--- config.mk ---
export PLATFORM = ihp-sg13g2
export DESIGN_NAME = barrel_shifter_pipe
export DESIGN_NICKNAME = d
export VERILOG_FILES = /design/src/rtl/barrel_shifter_pipe.sv
export SDC_FILE = /design/constraint.sdc
export NUM_CORES = 1
export LEC_CHECK = 0
export ABC_AREA = 1
export BUFFER_PORTS_ARGS = -buffer_cell sg13g2_buf_2
export CAP_MARGIN = 20
export CORE_ASPECT_RATIO = 1.4
export CORE_UTILIZATION = 52
export CTS_CLUSTER_DIAMETER = 80
export DETAILED_ROUTE_END_ITERATION = 6
export PLACE_DENSITY_LB_ADDON = 0.12
export SLEW_MARGIN = 10
export SYNTH_ARGS = -nofsm -noshare
export SYNTH_HDL_FRONTEND = slang
export SYNTH_SLANG_ARGS = --single-unit
--- constraint.sdc ---
create_clock -name clk -period 0.9 [get_ports clk]
set_clock_uncertainty 0.05 [all_clocks]
set_input_delay 0.09 -clock clk [delete_from_list [all_inputs] [get_ports clk]]
set_output_delay 0.09 -clock clk [all_outputs]
set_load 0.1 [all_outputs]
--- src/rtl/barrel_shifter_pipe.sv ---
// Pipelined barrel shifter (SLL/SRL/SRA/ROL/ROR) with valid/ready handshake; one 2^k shift per stage.
// Define BSH_FLAGS_EN to add the out_carry / out_zero flag outputs.
module barrel_shifter_pipe #(
  parameter int WIDTH = 8,
  parameter int SHW   = $clog2(WIDTH)
) (
  input  logic             clk,
  input  logic             rst,
  input  logic             in_valid,
  output logic             in_ready,
  input  logic [WIDTH-1:0] in_data,
  input  logic [SHW-1:0]   in_amt,
  input  logic [2:0]       in_mode,
  output logic             out_valid,
  input  logic             out_ready,
  output logic [WIDTH-1:0] out_data
`ifdef BSH_FLAGS_EN
  ,
  output logic             out_carry,
  output logic             out_zero
`endif
);

  localparam logic [2:0] MODE_SLL = 3'b000;
  localparam logic [2:0] MODE_SRL = 3'b001;
  localparam logic [2:0] MODE_SRA = 3'b010;
  localparam logic [2:0] MODE_ROL = 3'b011;
  localparam logic [2:0] MODE_ROR = 3'b100;

  // One stage's conditional shift by s; SRA stays correct stage by stage because the MSB never changes.
  function automatic logic [WIDTH-1:0] shift_step(input logic [WIDTH-1:0] d,
                                                  input logic [2:0] m,
                                                  input logic en,
                                                  input int s);
    logic [WIDTH-1:0] r;
    r = d;
    if (en) begin
      case (m)
        MODE_SLL: r = d << s;
        MODE_SRL: r = d >> s;
        MODE_SRA: r = $signed(d) >>> s;
        MODE_ROL: r = (d << s) | (d >> (WIDTH - s));
        MODE_ROR: r = (d >> s) | (d << (WIDTH - s));
        default:  r = d;
      endcase
    end else begin
      r = d;
    end
    return r;
  endfunction

  logic             advance_s;
  logic [SHW-1:0]   valid_r;
  logic [WIDTH-1:0] data_r    [SHW];
  logic [WIDTH-1:0] data_nx_s [SHW];
  logic [2:0]       mode_r    [SHW-1];
  logic [SHW-1:0]   amt_r     [SHW-1];
  logic [SHW-1:0]   amt_nx_s  [SHW-1];

  assign advance_s = ~valid_r[SHW-1] | out_ready;
  assign in_ready  = advance_s;
  assign out_valid = valid_r[SHW-1];
  assign out_data  = data_r[SHW-1];

  // Next value of every stage; stage k consumes the amount bit that was shifted down to position 0.
  always_comb begin
    data_nx_s[0] = shift_step(in_data, in_mode, in_amt[0], 1);
    amt_nx_s[0]  = {1'b0, in_amt[SHW-1:1]};
    for (int k = 1; k < SHW; k++) begin
      data_nx_s[k] = shift_step(data_r[k-1], mode_r[k-1], amt_r[k-1][0], 1 << k);
    end
    for (int k = 1; k < SHW - 1; k++) begin
      amt_nx_s[k] = {1'b0, amt_r[k-1][SHW-1:1]};
    end
  end

  // Pipeline registers: every stage moves together on advance and holds otherwise.
  always_ff @(posedge clk or posedge rst) begin
    if (rst) begin
      valid_r <= {SHW{1'b0}};
      for (int k = 0; k < SHW; k++) data_r[k] <= {WIDTH{1'b0}};
      for (int k = 0; k < SHW - 1; k++) begin
        mode_r[k] <= 3'b000;
        amt_r[k]  <= {SHW{1'b0}};
      end
    end else if (advance_s) begin
      valid_r <= {valid_r[SHW-2:0], in_valid};
      for (int k = 0; k < SHW; k++) data_r[k] <= data_nx_s[k];
      mode_r[0] <= in_mode;
      for (int k = 1; k < SHW - 1; k++) mode_r[k] <= mode_r[k-1];
      for (int k = 0; k < SHW - 1; k++) amt_r[k] <= amt_nx_s[k];
    end else begin
      valid_r <= valid_r;
    end
  end

`ifdef BSH_FLAGS_EN
  logic [SHW-1:0] carry_r;
  logic           carry_nx_s;
  logic           zero_r;
  logic [SHW-1:0] idx_left_s;
  logic [SHW-1:0] idx_right_s;

  // WIDTH is a power of two, so WIDTH-amt wraps correctly in SHW bits.
  assign idx_left_s  = {SHW{1'b0}} - in_amt;
  assign idx_right_s = in_amt - {{(SHW-1){1'b0}}, 1'b1};

  // Carry is the last bit to cross the word boundary, decided once at accept.
  always_comb begin
    carry_nx_s = 1'b0;
    if (in_amt == {SHW{1'b0}}) begin
      carry_nx_s = 1'b0;
    end else begin
      case (in_mode)
        MODE_SLL, MODE_ROL:           carry_nx_s = in_data[idx_left_s];
        MODE_SRL, MODE_SRA, MODE_ROR: carry_nx_s = in_data[idx_right_s];
        default:                      carry_nx_s = 1'b0;
      endcase
    end
  end

  // Flag registers follow the data pipe with identical stall behaviour.
  always_ff @(posedge clk or posedge rst) begin
    if (rst) begin
      carry_r <= {SHW{1'b0}};
      zero_r  <= 1'b0;
    end else if (advance_s) begin
      carry_r <= {carry_r[SHW-2:0], carry_nx_s};
      zero_r  <= (data_nx_s[SHW-1] == {WIDTH{1'b0}});
    end else begin
      zero_r  <= zero_r;
    end
  end

  assign out_carry = carry_r[SHW-1];
  assign out_zero  = zero_r;
`endif

endmodule
--- ihp-sg13g2_excerpts/config.mk ---
# Excerpt of ihp-sg13g2/config.mk
# A value set with ?= is a default, which the design's own settings replace.
export DONT_USE_CELLS += \
sg13g2_lgcp_1 \
sg13g2_sighold \
sg13g2_slgcp_1 \
sg13g2_dfrbp_2
export IO_PLACER_V ?= Metal2
export IO_PLACER_H ?= Metal3
export MIN_ROUTING_LAYER    ?= Metal2
export MAX_ROUTING_LAYER    ?= Metal5
--- ihp-sg13g2_excerpts/tech.lef ---
# Excerpt of ihp-sg13g2/lef/sg13g2_tech.lef
LAYER Metal1
  TYPE ROUTING ;
  DIRECTION HORIZONTAL ;
  PITCH 0.42 ;
  WIDTH 0.16 ;
END Metal1
LAYER Metal2
  TYPE ROUTING ;
  DIRECTION VERTICAL ;
  PITCH 0.48 ;
  WIDTH 0.20 ;
END Metal2
LAYER Metal3
  TYPE ROUTING ;
  DIRECTION HORIZONTAL ;
  PITCH 0.42 ;
  WIDTH 0.20 ;
END Metal3
LAYER Metal4
  TYPE ROUTING ;
  DIRECTION VERTICAL ;
  PITCH 0.48 ;
  WIDTH 0.20 ;
END Metal4
LAYER Metal5
  TYPE ROUTING ;
  DIRECTION HORIZONTAL ;
  PITCH 0.42 ;
  WIDTH 0.20 ;
END Metal5
# Excerpt of ihp-sg13g2/lef/sg13g2_stdcell.lef
SITE CoreSite
  CLASS CORE ;
  SIZE 0.48 BY 3.78 ;
END CoreSite
--- ihp-sg13g2_excerpts/setRC.tcl ---
# Excerpt of ihp-sg13g2/setRC.tcl
# kohm/um and pF/um, for estimates until the routed wires are extracted.
set_layer_rc -layer Metal2 -resistance 2.53519E-03 -capacitance 1.69121E-04
set_layer_rc -layer Metal3 -resistance 1.54329E-03 -capacitance 1.82832E-04
set_layer_rc -layer Metal4 -resistance 6.31424E-04 -capacitance 1.66454E-04
set_layer_rc -layer Metal5 -resistance 6.84051E-04 -capacitance 8.57431E-05
set_wire_rc -signal -resistance 2.07259E-03 -capacitance 1.73072E-04
set_wire_rc -clock -resistance 2.48603E-03 -capacitance 1.44812E-04
--- ihp-sg13g2_excerpts/cells.lib ---
/* Excerpt of the cell library that the flow read, with its values unchanged. Cells: for some kinds
   of gate, the type with the most instances after synthesis (run 1). It also covers part of the
   worst setup path after synthesis (run 1). Some of that path's arcs have their delay table, with
   only the index points near the path's slews and loads. Of an arc's conditions, only those that
   set its delay on the path are kept. Other cells, attributes and tables are omitted. */
/* ihp-sg13g2/lib/sg13g2_stdcell_typ_1p20V_25C.lib */
library (sg13g2_stdcell_typ_1p20V_25C) {
  delay_model : table_lookup;
  capacitive_load_unit (1,pf);
  leakage_power_unit : "1pW";
  time_unit : "1ns";
  voltage_unit : "1V";
  nom_temperature : 25;
  nom_voltage : 1.2;
  operating_conditions (sg13g2_stdcell_typ_1p20V_25C) {
    process : 1;
    temperature : 25;
    voltage : 1.2;
  }
  lu_table_template (TIMING_DELAY_7x7ds1) {
    variable_1 : input_net_transition;
    variable_2 : total_output_net_capacitance;
  }
  cell (sg13g2_a21oi_1) {
    area : 9.072;
    cell_leakage_power : 114.477;
    pin (Y) {
      direction : "output";
      function : "!((A1*A2)+B1)";
      max_capacitance : 0.3;
    }
    pin (A1) {
      direction : "input";
      capacitance : 0.00301392;
    }
    pin (A2) {
      direction : "input";
      capacitance : 0.00304949;
    }
    pin (B1) {
      direction : "input";
      capacitance : 0.00287829;
    }
  }
  cell (sg13g2_a21oi_2) {
    area : 14.5152;
    pin (Y) {
      direction : "output";
      function : "!((A1*A2)+B1)";
      max_capacitance : 0.6;
      timing () {
        related_pin : "B1";
        timing_sense : negative_unate;
        timing_type : combinational;
        when : "(A1 * !A2)";
        cell_fall (TIMING_DELAY_7x7ds1) {
          index_1 ("0.0966, 0.174, 0.3294");
          index_2 ("0.001, 0.0468");
          values ( \
            "0.0394624, 0.119988", \
            "0.0497939, 0.154382", \
            "0.0622819, 0.205823" \
          );
        }
      }
    }
    pin (A1) {
      direction : "input";
      capacitance : 0.00581304;
    }
    pin (A2) {
      direction : "input";
      capacitance : 0.00608028;
    }
    pin (B1) {
      direction : "input";
      capacitance : 0.00564011;
    }
  }
  cell (sg13g2_buf_1) {
    area : 7.2576;
    pin (X) {
      direction : "output";
      function : "A";
      max_capacitance : 0.3;
      timing () {
        related_pin : "A";
        timing_sense : positive_unate;
        timing_type : combinational;
        cell_fall (TIMING_DELAY_7x7ds1) {
          index_1 ("0.0186, 0.0966");
          index_2 ("0.0648, 0.108, 0.18, 0.3");
          values ( \
            "0.200168, 0.296146, 0.455843, 0.722237", \
            "0.234525, 0.330515, 0.491617, 0.756459" \
          );
        }
      }
    }
    pin (A) {
      direction : "input";
      capacitance : 0.00226339;
    }
  }
  cell (sg13g2_buf_2) {
    area : 9.072;
    pin (X) {
      direction : "output";
      function : "A";
      max_capacitance : 0.6;
      timing () {
        related_pin : "A";
        timing_sense : positive_unate;
        timing_type : combinational;
        cell_rise (TIMING_DELAY_7x7ds1) {
          index_1 ("0.0186, 0.0966");
          index_2 ("0.001, 0.0468, 0.078");
          values ( \
            "0.0560683, 0.126202, 0.169967", \
            "0.0935084, 0.164723, 0.20844" \
          );
        }
      }
    }
    pin (A) {
      direction : "input";
      capacitance : 0.00261926;
    }
  }
  cell (sg13g2_dfrbpq_1) {
    area : 48.9888;
    cell_leakage_power : 510.516;
    pin (Q) {
      direction : "output";
      function : "IQ";
      max_capacitance : 0.3;
      timing () {
        related_pin : "CLK";
        timing_sense : non_unate;
        timing_type : rising_edge;
        cell_rise (TIMING_DELAY_7x7ds1) {
          index_1 ("0.0186, 0.0966");
          index_2 ("0.0648, 0.108, 0.18");
          values ( \
            "0.336742, 0.456284, 0.655461", \
            "0.374646, 0.494267, 0.693571" \
          );
        }
      }
    }
    pin (CLK) {
      direction : "input";
      capacitance : 0.00276968;
    }
    pin (D) {
      direction : "input";
      capacitance : 0.00141962;
    }
    pin (RESET_B) {
      direction : "input";
      capacitance : 0.00508666;
    }
    ff (IQ,IQN) {
      clear : "RESET_B'";
      clocked_on : "CLK";
      next_state : "D";
    }
  }
  cell (sg13g2_inv_2) {
    area : 7.2576;
    pin (Y) {
      direction : "output";
      function : "!(A)";
      max_capacitance : 0.6;
      timing () {
        related_pin : "A";
        timing_sense : negative_unate;
        timing_type : combinational;
        cell_fall (TIMING_DELAY_7x7ds1) {
          index_1 ("0.0186, 0.0966");
          index_2 ("0.001, 0.0468");
          values ( \
            "0.0173028, 0.0716669", \
            "0.0342181, 0.117249" \
          );
        }
      }
    }
    pin (A) {
      direction : "input";
      capacitance : 0.00567488;
    }
  }
  cell (sg13g2_nand2_1) {
    area : 7.2576;
    cell_leakage_power : 81.2456;
    pin (Y) {
      direction : "output";
      function : "!(A*B)";
      max_capacitance : 0.3;
    }
    pin (A) {
      direction : "input";
      capacitance : 0.00288593;
    }
    pin (B) {
      direction : "input";
      capacitance : 0.00297812;
    }
  }
  cell (sg13g2_nor2_1) {
    area : 7.2576;
    pin (Y) {
      direction : "output";
      function : "!(A+B)";
      max_capacitance : 0.3;
      timing () {
        related_pin : "B";
        timing_sense : negative_unate;
        timing_type : combinational;
        cell_rise (TIMING_DELAY_7x7ds1) {
          index_1 ("0.174, 0.3294, 0.6408, 1.263");
          index_2 ("0.001, 0.0234");
          values ( \
            "0.0706742, 0.236449", \
            "0.0875366, 0.294866", \
            "0.110238, 0.382659", \
            "0.139966, 0.503209" \
          );
        }
      }
    }
    pin (A) {
      direction : "input";
      capacitance : 0.00304068;
    }
    pin (B) {
      direction : "input";
      capacitance : 0.00291906;
    }
  }
  cell (sg13g2_nor2b_1) {
    area : 9.072;
    pin (Y) {
      direction : "output";
      function : "!(A+!B_N)";
      max_capacitance : 0.3;
      timing () {
        related_pin : "B_N";
        timing_sense : positive_unate;
        timing_type : combinational;
        cell_rise (TIMING_DELAY_7x7ds1) {
          index_1 ("0.174, 0.3294, 0.6408, 1.263");
          index_2 ("0.001, 0.0234, 0.039");
          values ( \
            "0.126989, 0.258726, 0.348764", \
            "0.15766, 0.290193, 0.380441", \
            "0.199678, 0.335331, 0.425212", \
            "0.257633, 0.399417, 0.489182" \
          );
        }
      }
    }
    pin (A) {
      direction : "input";
      capacitance : 0.00292348;
    }
    pin (B_N) {
      direction : "input";
      capacitance : 0.00226593;
    }
  }
}
## After elaboration in Yosys (flattened, before gate mapping)

Cells that the tools add are included.

- Flip-flop bits (word level): 36
- Logic and storage cells: 37
- Bits of input ports: 18

- Eq/ne operators: 12
- Multiplexer cells: 6
- Reduce and logical (&&, ||, !) cells: 4
- Bitwise logic cells: 7

Operators with widths:

| kind | count |
|---|---|
| 8-bit case mux with 5 select lines | 2 |
| 8-bit case mux with 4 select lines | 1 |
| 8-bit 2-to-1 mux | 3 |
| 3-bit by 2-bit equality test with 1-bit output, second input constant | 6 |
| 3-bit by 1-bit equality test with 1-bit output, second input constant | 3 |
| 3-bit equality test, second input constant | 3 |
| 3-bit logical NOT | 3 |
| 4-bit by 8-bit OR with 8-bit output | 1 |
| 6-bit by 8-bit OR with 8-bit output | 1 |
| 7-bit by 8-bit OR with 8-bit output | 1 |
| 8-bit by 1-bit OR with 8-bit output | 1 |
| 8-bit by 2-bit OR with 8-bit output | 1 |
| 2-bit OR reduction | 1 |
| 1-bit NOT | 1 |
| 1-bit OR | 1 |

## Depth between registers and ports, before layout

Gate-level depths: netlist (run 1).

- Word-level depth: 4
- Depth in mapped cells: 6

## Least setup slack after synthesis (run 1)

Ideal clock, no wire load.

- Path type: flip-flop to flip-flop
- Start point: register valid_r[2]
- End point: register data_r[23] in the netlist's numbering
- Cell stages (with the launch flop): 7
- Data arrival time: 1310 ps
- Period minus slack after synthesis: 1485 ps
- Data required time: 725 ps
- Setup time: 125 ps
- Path slack: -585 ps
- Cell sequence: dfrbpq_1 -> nor2b_1 -> buf_2 -> inv_2 -> buf_1 -> nor2_1 -> a21oi_2

- Cells in the longest elaborated chain, start to end: 2

Ends and longest elaborated chain:

| item | RTL line | source |
|---|---|---|
| start, declared | 53 | `logic [SHW-1:0] valid_r;` |
| start signal, assigned | 80 | `valid_r <= {SHW{1'b0}};` |
| start signal, assigned | 87 | `valid_r <= {valid_r[SHW-2:0], in_valid};` |
| start signal, assigned | 93 | `valid_r <= valid_r;` |
| 1-bit NOT | 60 | `assign advance_s = ~valid_r[SHW-1] \| out_ready;` |
| 1-bit OR | 60 |  |
| net in_ready | 10 | `output logic in_ready,` |
| end, declared | 54 | `logic [WIDTH-1:0] data_r [SHW];` |

The timed path passes the listed nets, and every way through them passes these cells.
A chain may end at the register's enable or synchronous reset.

## Worst setup path in the final report (run 1)

- Start point: register valid_r[2]
- End point: output port in_ready

- Cells in the longest elaborated chain, start to end: 2

Ends and longest elaborated chain:

| item | RTL line |
|---|---|
| 1-bit NOT | 60 |
| 1-bit OR | 60 |
| end, declared | 10 |

Every way passes these cells.

## The excerpt's cells in the synthesized netlist (run 1)

Cells by type:

| cell type | count | total area (um2) |
|---|---|---|
| a21oi_1 | 50 | 453.6 |
| nand2_1 | 45 | 326.6 |
| dfrbpq_1 | 36 | 1763.6 |
| nor2_1 | 28 | 203.2 |
| buf_1 | 18 | 130.6 |
| buf_2 | 4 | 36.3 |
| a21oi_2 | 1 | 14.5 |
| nor2b_1 | 1 | 9.1 |
| inv_2 | 1 | 7.3 |
| other types (10) | 82 | 725.8 |
| total | 266 | 3670.5 |

## Slew, load and delay along the worst setup path after synthesis (run 1)

Ideal clock, no wire load.

- Path type: flip-flop to flip-flop
- Launch clock arrival: 0.0000 ns

Arc by arc:

| cell type | pins | edge in and out | input transition (ns) | load (pF) | cell delay (ns) |
|---|---|---|---|---|---|
| dfrbpq_1 | CLK->Q | rise->rise | 0.0000 | 0.1023 | 0.4314 |
| nor2b_1 | B_N->Y | rise->rise | 0.4194 | 0.0027 | 0.1797 |
| buf_2 | A->X | rise->rise | 0.0476 | 0.0268 | 0.1096 |
| inv_2 | A->Y | rise->fall | 0.0658 | 0.0215 | 0.0597 |
| buf_1 | A->X | fall->fall | 0.0462 | 0.1256 | 0.3475 |
| nor2_1 | B->Y | fall->rise | 0.3870 | 0.0058 | 0.1386 |
| a21oi_2 | B1->Y | rise->fall | 0.1220 | 0.0014 | 0.0437 |

- Data arrival time: 1.3102 ns
- Data required time: 0.7252 ns
- Path slack: -0.5850 ns

==> results.yml, run 1 <==
floorplan:
  die_y_um: 134.4
  tap_cells: 0
  dieWidth_um: 106.0
  num_rows: 25
  ios: 28
  die-area_sq_um: 14250
  start_util_pct: 55.05
  coreArea_sq_um: 6668
status:
  outcome: "finished with violations"
  violations: "negative setup slack"
run:
  maxCapViolCount: 0
critical_path:
  start_kind: "flop"
  path_max_fanout: 3
  worst-setup-path-type: "reg2out"
  cp_data_required_time_ns: 0.76
  arrival_ns: 0.82
  critPathCaptureType: "output port"
routing:
  first_iter_violations: 173
  drc: 0
  drtPass1Iterations: 4
  via_per_inst: 5.900
  antenna_left: 0
  wl_per_cell_um: 20.13
  drt-total-wl_um: 6866
  vias: 2012
clocking:
  htree_levels: 3
  cts-root-buf: "buf_4"
  clk_pin_slew_ns: 0.04
  numCtsBuffers: 9
  cts_buffer_depth: 2
  clock-sinks: 36
  cts_tree: "done"
  clock_latency_ns: 0.22
place:
  portBuffers: 27
  placed_cell_area_sq_um: 4191
  dpl.hpwl_um: 5144
  dp_slack_ns: -0.006234
  gp_congestion: 0.4700
power_and_ir_drop:
  seq_power_share_pct: 51.4
  leakage_nw: 151.0
  p_total_w: 0.005915
  p_int_w: 0.003929
  ir_drop_mv: 19.29
  pwr-share-comb_pct: 35.2
  power.clock.fraction_pct: 13.3
  p_sw_share_pct: 33.57
  power.net_switching_w: 0.001986
  pwr_density_cell_nw_per_um2: 1269
timing:
  worst_pin_slew_ns: 0.2305
  drv_fanout: 0
  hold_viol: 0
  setup_slack_ns: -0.05706
  grt_setup_unrepaired: "true"
  max_freq_ghz: 1.045
  setup_tns_ns: -0.2816
  finalMaxSlewViolations: 0
  fin_crit_sh_pct: 106.3
  holdWs_ns: 0.04360
  finalSetupViolations: 21
  slew_headroom_pct: 90.81
  period_minus_slack_ns: 0.9571
grt:
  antenna_found_initial: 0
  overflow: 0
  grt_pass1_wl_um: 11150
  first_global_vias: 1915
  grt_max_degree: 9
  track_usage_pct: 7.161
synthesis:
  synthFlopType: "dfrbpq_1"
  synthTopCellsByArea: "dfrbpq_1 (48%), a21oi_1 (12%), nand2_1 (8.9%)"
  synth.top_cells.by_count: "a21oi_1 (50), nand2_1 (45), dfrbpq_1 (36)"
  synth_cells: 266
  seq_area_frac_synth_pct: 48.05
  ys_types: 19
  post-synth-top-count-cell: "a21oi_1"
  syn_nets: 284
  avgSynthCellArea_sq_um: 13.80
  synth_area_sq_um: 3671
  synth_area_leader_cell: "dfrbpq_1"
  ys_ff_latch: 36
  synth_top_area_share_pct: 48.05
  ys_warn_count: 1
final_layout:
  fin_area_sq_um: 4663
  area_delta_synth_final_pct: 27.04
  final_nets: 354
  antennaDiodeCount: 0
  fill_cells: 356
  drive_gt1_share_pct: 25.22
worst_hold_path:
  hp-class: "in2reg"
==> metal layers <==
metal / vias to the layer above / routed length, um / GRT usage [%]
Metal1: 1060 / - / -
Metal2: 899 / 4197 / 21.59
Metal3: 53 / 2375 / 8.579
Metal4: 0 / 293 / 0
Metal5: - / 0 / 0
==> stage by stage <==
step           std cells  utilization (%)
3_3_place_gp         312            62.86
6_report             341            69.93
3_5_place_dp         312            62.86
2_1_floorplan        266                -
4_1_cts              333            67.97
5_1_grt              341            69.93
==> final timing paths <==
check	from	end	slack (ns)	depth (start not counted)
min in group asynchronous	rst	mode_r[3]	0.08	2
worst min register to register	valid_r[1]	valid_r[2]	0.24	2
worst min-delay path	in_amt[0]	data_r[21]	0.04	3
max in group asynchronous	rst	out_data[6]	0.41	3
worst max register to register	valid_r[2]	out_data[2]	-0.03	6
worst max-delay path	valid_r[2]	in_ready	-0.06	5
==> timing repair <==
| action | 4_1_cts | 5_1_grt |
|---|---|---|
| resized for setup | 17 | 17 |
| setup buffers | 3 | 7 |
| endpoints found under the setup margin | 9 | 31 |
| pin swaps | 2 | 4 |
| hold buffers | 2 | 1 |
| cloned | 0 | 0 |
| endpoints found under the hold margin | 2 | 1 |
==> worst max-delay path, cell delays in order (launching register included) <==
cell	delay, ns
dfrbpq_2	0.19
nor2b_2	0.13
buf_8	0.10
inv_8	0.03
buf_16	0.07
buf_16	0.08
==> registers in the layout (all words and copies together), names as in the netlist <==
signal    cells
out_data      8
valid_r       3
mode_r        6
amt_r         2
data_r       16
amt_nx_s      1
==> power groups by stage <==
stage / clock network [W] / registers, W / logic, W
CTS: 0.000813 / 0.00303 / 0.00200
global route: 0.000884 / 0.00309 / 0.00225
detailed placement: 0 / 0.00304 / 0.00190
global placement: 0 / 0.00303 / 0.00188
floorplan: 0 / 0.00301 / 0.00151
finish: 0.000787 / 0.00304 / 0.00208
==> cells by family (layout without fill, tap and decap cells) <==
family | count (synthesis) | count (layout) | synth area share (%)
compound gates | 68 | 68 | 16.96
buf+inv | 40 | 115 | 7.266
simple gates | 118 | 118 | 25.95
xor+xnor | 2 | 2 | 0.7909
flops | 36 | 36 | 48.05
mux | 2 | 2 | 0.9886
==> cells in the final DEF (no fill, tap or decap), drive strengths merged <==
cell type / count
a21oi: 51
nand4: 5
nand2: 47
nand2b: 2
nor2: 28
inv: 22
dlygate4sd3: 3
nor4: 1
nand3: 33
mux2: 2
xnor2: 2
nor3: 1
nor2b: 1
dfrbpq: 36
buf: 90
o21ai: 17
==> final cells by class <==
| cell class | count | area [sq um] | area share (%) |
|---|---|---|---|
| timing repair buffer | 81 | 912.6 | 19.57 |
| clock inverter | 4 | 21.77 | 0.4669 |
| multi-input combinational | 190 | 1686 | 36.15 |
| inverter | 18 | 116.1 | 2.490 |
| sequential | 36 | 1774 | 38.05 |
| clock buffer | 12 | 152.4 | 3.268 |
(Power assumes the default switching activity.)
==> inputs of run 2 (changes only) <==
--- a/config.mk
+++ b/config.mk
@@ -10,6 +10,7 @@
 export CAP_MARGIN = 20
 export CORE_ASPECT_RATIO = 1.4
 export CORE_UTILIZATION = 52
+export CTS_BUF_LIST = sg13g2_buf_4 sg13g2_buf_8 sg13g2_buf_16
 export CTS_CLUSTER_DIAMETER = 80
 export DETAILED_ROUTE_END_ITERATION = 6
 export PLACE_DENSITY_LB_ADDON = 0.12
==> run 2 against run 1 <==
Effect of this change: the run still ends with negative setup slack unresolved; non-clock buffer count up 1; clock-buffer cell count down 3; first-iteration DRC count is 9.2% lower; combinational power hardly changed; clock power is 3.4% lower; worst setup slack got worse by 0.0022 ns; hold slack lost 0.00054 ns; register-to-register slack barely moved; core utilization increased by 0.082 points; global-route usage about the same; final cell count is 0.29% higher.
==> results.yml, run 2 (same netlist as run 1, synthesis figures left out) <==
power_and_ir_drop:
  power.clock.fraction_pct: 12.9
  p_sw_share_pct: 33.70
  seq_power_share_pct: 51.7
  ir_drop_mv: 19.24
  pwr_density_cell_nw_per_um2: 1262
  power.net_switching_w: 0.001985
  p_int_w: 0.003906
  leakage_nw: 151.1
  pwr-share-comb_pct: 35.4
final_layout:
  area_delta_synth_final_pct: 27.19
  fill_cells: 355
  final_common_cell: "a21oi_1"
  final_cell_mix: "a21oi_1 (47), nand2_1 (43), buf_2 (39), nand3_1 (33), dfrbpq_1 (30)"
  largest_reg_flops: 16
  final_nets: 355
  top_register: "data_r"
  drive_gt1_share_pct: 25.44
  antennaDiodeCount: 0
  fin_area_sq_um: 4668
timing:
  hold_viol: 0
  slew_headroom_pct: 90.79
  finalMaxSlewViolations: 0
  finalSetupViolations: 23
  setup_slack_ns: -0.05923
  period_minus_slack_ns: 0.9592
  drv_fanout: 0
  setup_tns_ns: -0.3385
  worst_pin_slew_ns: 0.2308
  fin_crit_sh_pct: 106.6
  grt_setup_unrepaired: "true"
  max_freq_ghz: 1.043
critical_path:
  cp_common_cell: "buf_16"
  path_cells: "nor2b_2 > buf_8 > inv_8 > buf_16 > buf_16"
  worst-setup-path-type: "reg2out"
  critPathCaptureType: "output port"
  path_max_fanout: 3
  arrival_ns: 0.82
  cp_data_required_time_ns: 0.76
  slowest_stage: "dfrbpq_2"
  start_kind: "flop"
  max_stage_delay_ns: 0.19
routing:
  drtPass1Iterations: 4
  vias: 2005
  first_iter_violations: 157
  drt-total-wl_um: 6845
  via_per_inst: 5.863
  wl_per_cell_um: 20.01
  antenna_left: 0
  drc: 0
place:
  dp_slack_ns: -0.006234
  gp_congestion: 0.4700
  dpl.hpwl_um: 5144
  portBuffers: 27
  placed_cell_area_sq_um: 4191
clocking:
  htree_levels: 3
  clock-sinks: 36
  clock_latency_ns: 0.22
  cts_buffer_depth: 2
  clk_pin_slew_ns: 0.04
  numCtsBuffers: 9
  cts-root-buf: "buf_4"
  cts_tree: "done"
grt:
  antenna_found_initial: 0
  overflow: 0
  first_global_vias: 1912
  track_usage_pct: 7.146
  grt_pass1_wl_um: 11120
  grt_max_degree: 9
floorplan:
  die_y_um: 134.4
  coreArea_sq_um: 6668
  dieWidth_um: 106.0
  die-area_sq_um: 14250
  tap_cells: 0
  num_rows: 25
  ios: 28
  start_util_pct: 55.05
run:
  maxCapViolCount: 0
status:
  violations: "negative setup slack"
  outcome: "finished with violations"
worst_hold_path:
  hp-class: "in2reg"
-- run 2: cell types whose count changed in the layout (fill, tap and decap cells not counted), sizes merged --
| cell | change |
|---|---|
| buf | -2 |
| inv | +3 |
-- run 2: per-layer routing --
| metal | GRT usage (%) | routed length (um) | up-vias |
|---|---|---|---|
| Metal5 | 0 | 0 | - |
| Metal4 | 0 | 290 | 0 |
| Metal3 | 8.579 | 2367 | 53 |
| Metal2 | 21.52 | 4187 | 890 |
| Metal1 | - | - | 1062 |
-- run 2: worst max-delay path, delay by kind of cell, from the launching register on --
kind | cells | cell delay, ns
buffers and inverters | 4 | 0.28
AND/OR/NAND/NOR | 1 | 0.13
flip-flops | 1 | 0.19
-- run 2: what timing repair did --
action                                  4_1_cts  5_1_grt
endpoints found under the setup margin        9       31
hold buffers                                  2        1
resized for setup                            15       21
pin swaps                                     1        5
endpoints found under the hold margin         2        1
setup buffers                                 3        8
-- run 2: power groups by stage --
stage	Combinational, W	Clock [W]	Sequential, W
after CTS	0.00199	0.000788	0.00303
after global routing	0.00226	0.000858	0.00309
after floorplan	0.00151	0	0.00301
after global placement	0.00188	0	0.00303
after detailed placement	0.00190	0	0.00304
final	0.00209	0.000760	0.00304
-- run 2: final cells by class --
type / count / area, sq um / share of cell area, %
repair buffers: 82 / 919.9 / 19.70
clock buffers: 9 / 130.6 / 2.798
multi-input cells: 190 / 1689 / 36.18
inverters: 18 / 116.1 / 2.487
flip-flops and latches: 36 / 1774 / 38.01
clock inverters: 7 / 38.10 / 0.8162
-- run 2: worst paths after layout --
| kind | start | to | slack, ns | cells after the start |
|---|---|---|---|---|
| setup / recovery | valid_r[2] | in_ready | -0.06 | 5 |
| max in group asynchronous | rst | out_data[6] | 0.41 | 3 |
| hold / removal | in_amt[0] | data_r[17] | 0.04 | 3 |
| hold reg to reg | valid_r[1] | valid_r[2] | 0.24 | 2 |
| setup reg to reg | valid_r[2] | out_data[2] | -0.03 | 6 |
| min in group asynchronous | rst | mode_r[3] | 0.08 | 2 |
-- run 2: stage by stage --
stage	power (W)	cells	hold WS, ns	util (%)
2_1_floorplan	0.004519	266	0.1541	-
3_5_place_dp	0.004941	312	0.2208	62.86
5_1_grt	0.006208	342	0.03528	70.01
3_3_place_gp	0.004911	312	0.2152	62.86
4_1_cts	0.005805	333	0.001755	67.65
6_report	0.005892	342	0.04306	70.01
==> inputs of run 3 (changes only) <==
--- a/config.mk
+++ b/config.mk
@@ -18,3 +18,4 @@
 export SYNTH_ARGS = -nofsm -noshare
 export SYNTH_HDL_FRONTEND = slang
 export SYNTH_SLANG_ARGS = --single-unit
+export TNS_END_PERCENT = 50
==> run 3 against run 2 <==
Effect of this change: total power down 0.42%; clock power up 2%; flip-flop and latch count unchanged; non-clock buffer count down 11; clock-buffer cell count unchanged; the flow still finishes with violations (negative setup slack); first-iteration DRC count unchanged; hold slack worse by 0.017 ns; via count down 1.5%; critical endpoint unchanged; routed wire length down 0.54%; largest cell class unchanged; worst setup slack better by 0.014 ns.
==> results.yml, run 3 (same netlist as run 1, synthesis figures left out) <==
status:
  outcome: "finished with violations"
  violations: "negative setup slack"
critical_path:
  cp_data_required_time_ns: 0.76
  r2r_slack_ns: -0.03
  arrival_ns: 0.81
  critPathCaptureType: "output port"
  path_max_fanout: 2
  worst-setup-path-type: "reg2out"
  start_kind: "flop"
place:
  portBuffers: 27
  placed_cell_area_sq_um: 4215
  placed_cells: 306
  gp_congestion: 0.4688
  dpl.hpwl_um: 5131
final_layout:
  utilization_pct: 69.31
  top_register: "data_r"
  final_cell_mix: "a21oi_1 (47), nand2_1 (44), nand3_1 (33), dfrbpq_1 (33), buf_2 (33)"
  final_common_cell: "a21oi_1"
  final_nets: 344
  drive_gt1_share_pct: 23.56
  area_delta_synth_final_pct: 25.90
  layoutNonFillerInstCount: 331
  antennaDiodeCount: 0
  largest_reg_flops: 16
  fin_area_sq_um: 4621
grt:
  first_global_vias: 1963
  overflow: 0
  grt_max_degree: 9
  grt_pass1_wl_um: 11260
  antenna_found_initial: 0
  track_usage_pct: 7.220
routing:
  route.metal4.wl_um: 351
  dr_wl_metal3_um: 2468
  drtPass1Iterations: 4
  wl_per_cell_um: 20.57
  vias: 1975
  wl_metal2_um: 3987
  first_iter_violations: 157
  drc: 0
  antenna_left: 0
  via_per_inst: 5.967
  drt-total-wl_um: 6808
floorplan:
  tap_cells: 0
  ios: 28
  die-area_sq_um: 14250
  num_rows: 25
  dieWidth_um: 106.0
  start_util_pct: 55.05
  die_y_um: 134.4
  coreArea_sq_um: 6668
timing:
  grt_setup_unrepaired: "true"
  max_freq_ghz: 1.058
  period_minus_slack_ns: 0.9450
  fin_crit_sh_pct: 105.0
  slew_headroom_pct: 90.20
  hold_viol: 0
  finalMaxSlewViolations: 0
  worst_pin_slew_ns: 0.2458
  setup_slack_ns: -0.04505
  finalSetupViolations: 17
  drv_fanout: 0
  holdWs_ns: 0.02580
power_and_ir_drop:
  leakage_nw: 157.1
  p_sw_share_pct: 33.82
  ir_drop_mv: 10.64
  pwr-share-comb_pct: 35.1
  power.clock.fraction_pct: 13.2
  pwr_density_cell_nw_per_um2: 1269
  seq_power_share_pct: 51.7
  p_int_w: 0.003882
  power.net_switching_w: 0.001984
  p_total_w: 0.005867
clocking:
  numCtsBuffers: 9
  clock-sinks: 36
  cts_tree: "done"
  htree_levels: 3
  clock_latency_ns: 0.22
  cts-root-buf: "buf_4"
  clk_pin_slew_ns: 0.04
  cts_buffer_depth: 2
worst_hold_path:
  hp-class: "in2reg"
run:
  maxCapViolCount: 0
-- run 3: cell types whose count changed in the layout (fill, tap and decap cells not counted), sizes merged --
cell / delta
buf: -11
-- run 3: worst max-delay path: stages, from the launching register on --
cell and delay (ns):
dfrbpq_2 0.19, nor2b_2 0.12, buf_8 0.09, inv_8 0.03, buf_16 0.07, buf_16 0.08
-- run 3: final cells by class --
class / count / area, sq um
Fill cell: 344 / 2047
Sequential cell: 36 / 1769
Multi-Input combinational cell: 190 / 1682
Timing Repair Buffer: 71 / 887.2
Clock buffer: 9 / 130.6
Inverter: 18 / 114.3
Clock inverter: 7 / 38.10
-- run 3: final timing paths --
path,startpoint,endpoint,cells past startpoint
worst max-delay path,valid_r[2],in_ready,5
worst min-delay path,in_amt[0],data_r[16],3
worst max register to register,valid_r[2],data_r[13],7
worst min register to register,valid_r[1],valid_r[2],2
max in group asynchronous,rst,data_r[19],3
min in group asynchronous,rst,mode_r[3],2
-- run 3: repair_timing --
item	4_1_cts	5_1_grt
cloned	0	0
endpoints found under the setup margin	17	27
setup buffers	5	1
hold buffers	1	2
resized for setup	4	21
endpoints found under the hold margin	1	2
pin swaps	1	4
-- run 3: power groups by stage --
stage / Sequential, W / Clock, W / Combinational, W
final: 0.00304 / 0.000773 / 0.00206
after detailed placement: 0.00304 / 0 / 0.00191
after floorplan: 0.00301 / 0 / 0.00151
after global placement: 0.00303 / 0 / 0.00190
after CTS: 0.00302 / 0.000802 / 0.00198
after global routing: 0.00308 / 0.000875 / 0.00222
-- run 3: per-layer routing --
layer	global-route usage, %	part of all wire (%)	vias up
Metal4	0.1686	5.2	0
Metal1	-	-	1044
Metal5	0	0	-
Metal3	9.126	36	77
Metal2	20.98	59	854
-- run 3: metrics by stage --
stage          TNS [ns]  worst slack (ns)
2_1_floorplan    -4.533          -0.07542
3_3_place_gp    -0.3524          -0.05320
3_5_place_dp    -0.8064          -0.09827
4_1_cts          -1.323          -0.08509
5_1_grt          -1.375           -0.1074
6_report        -0.2849          -0.04505
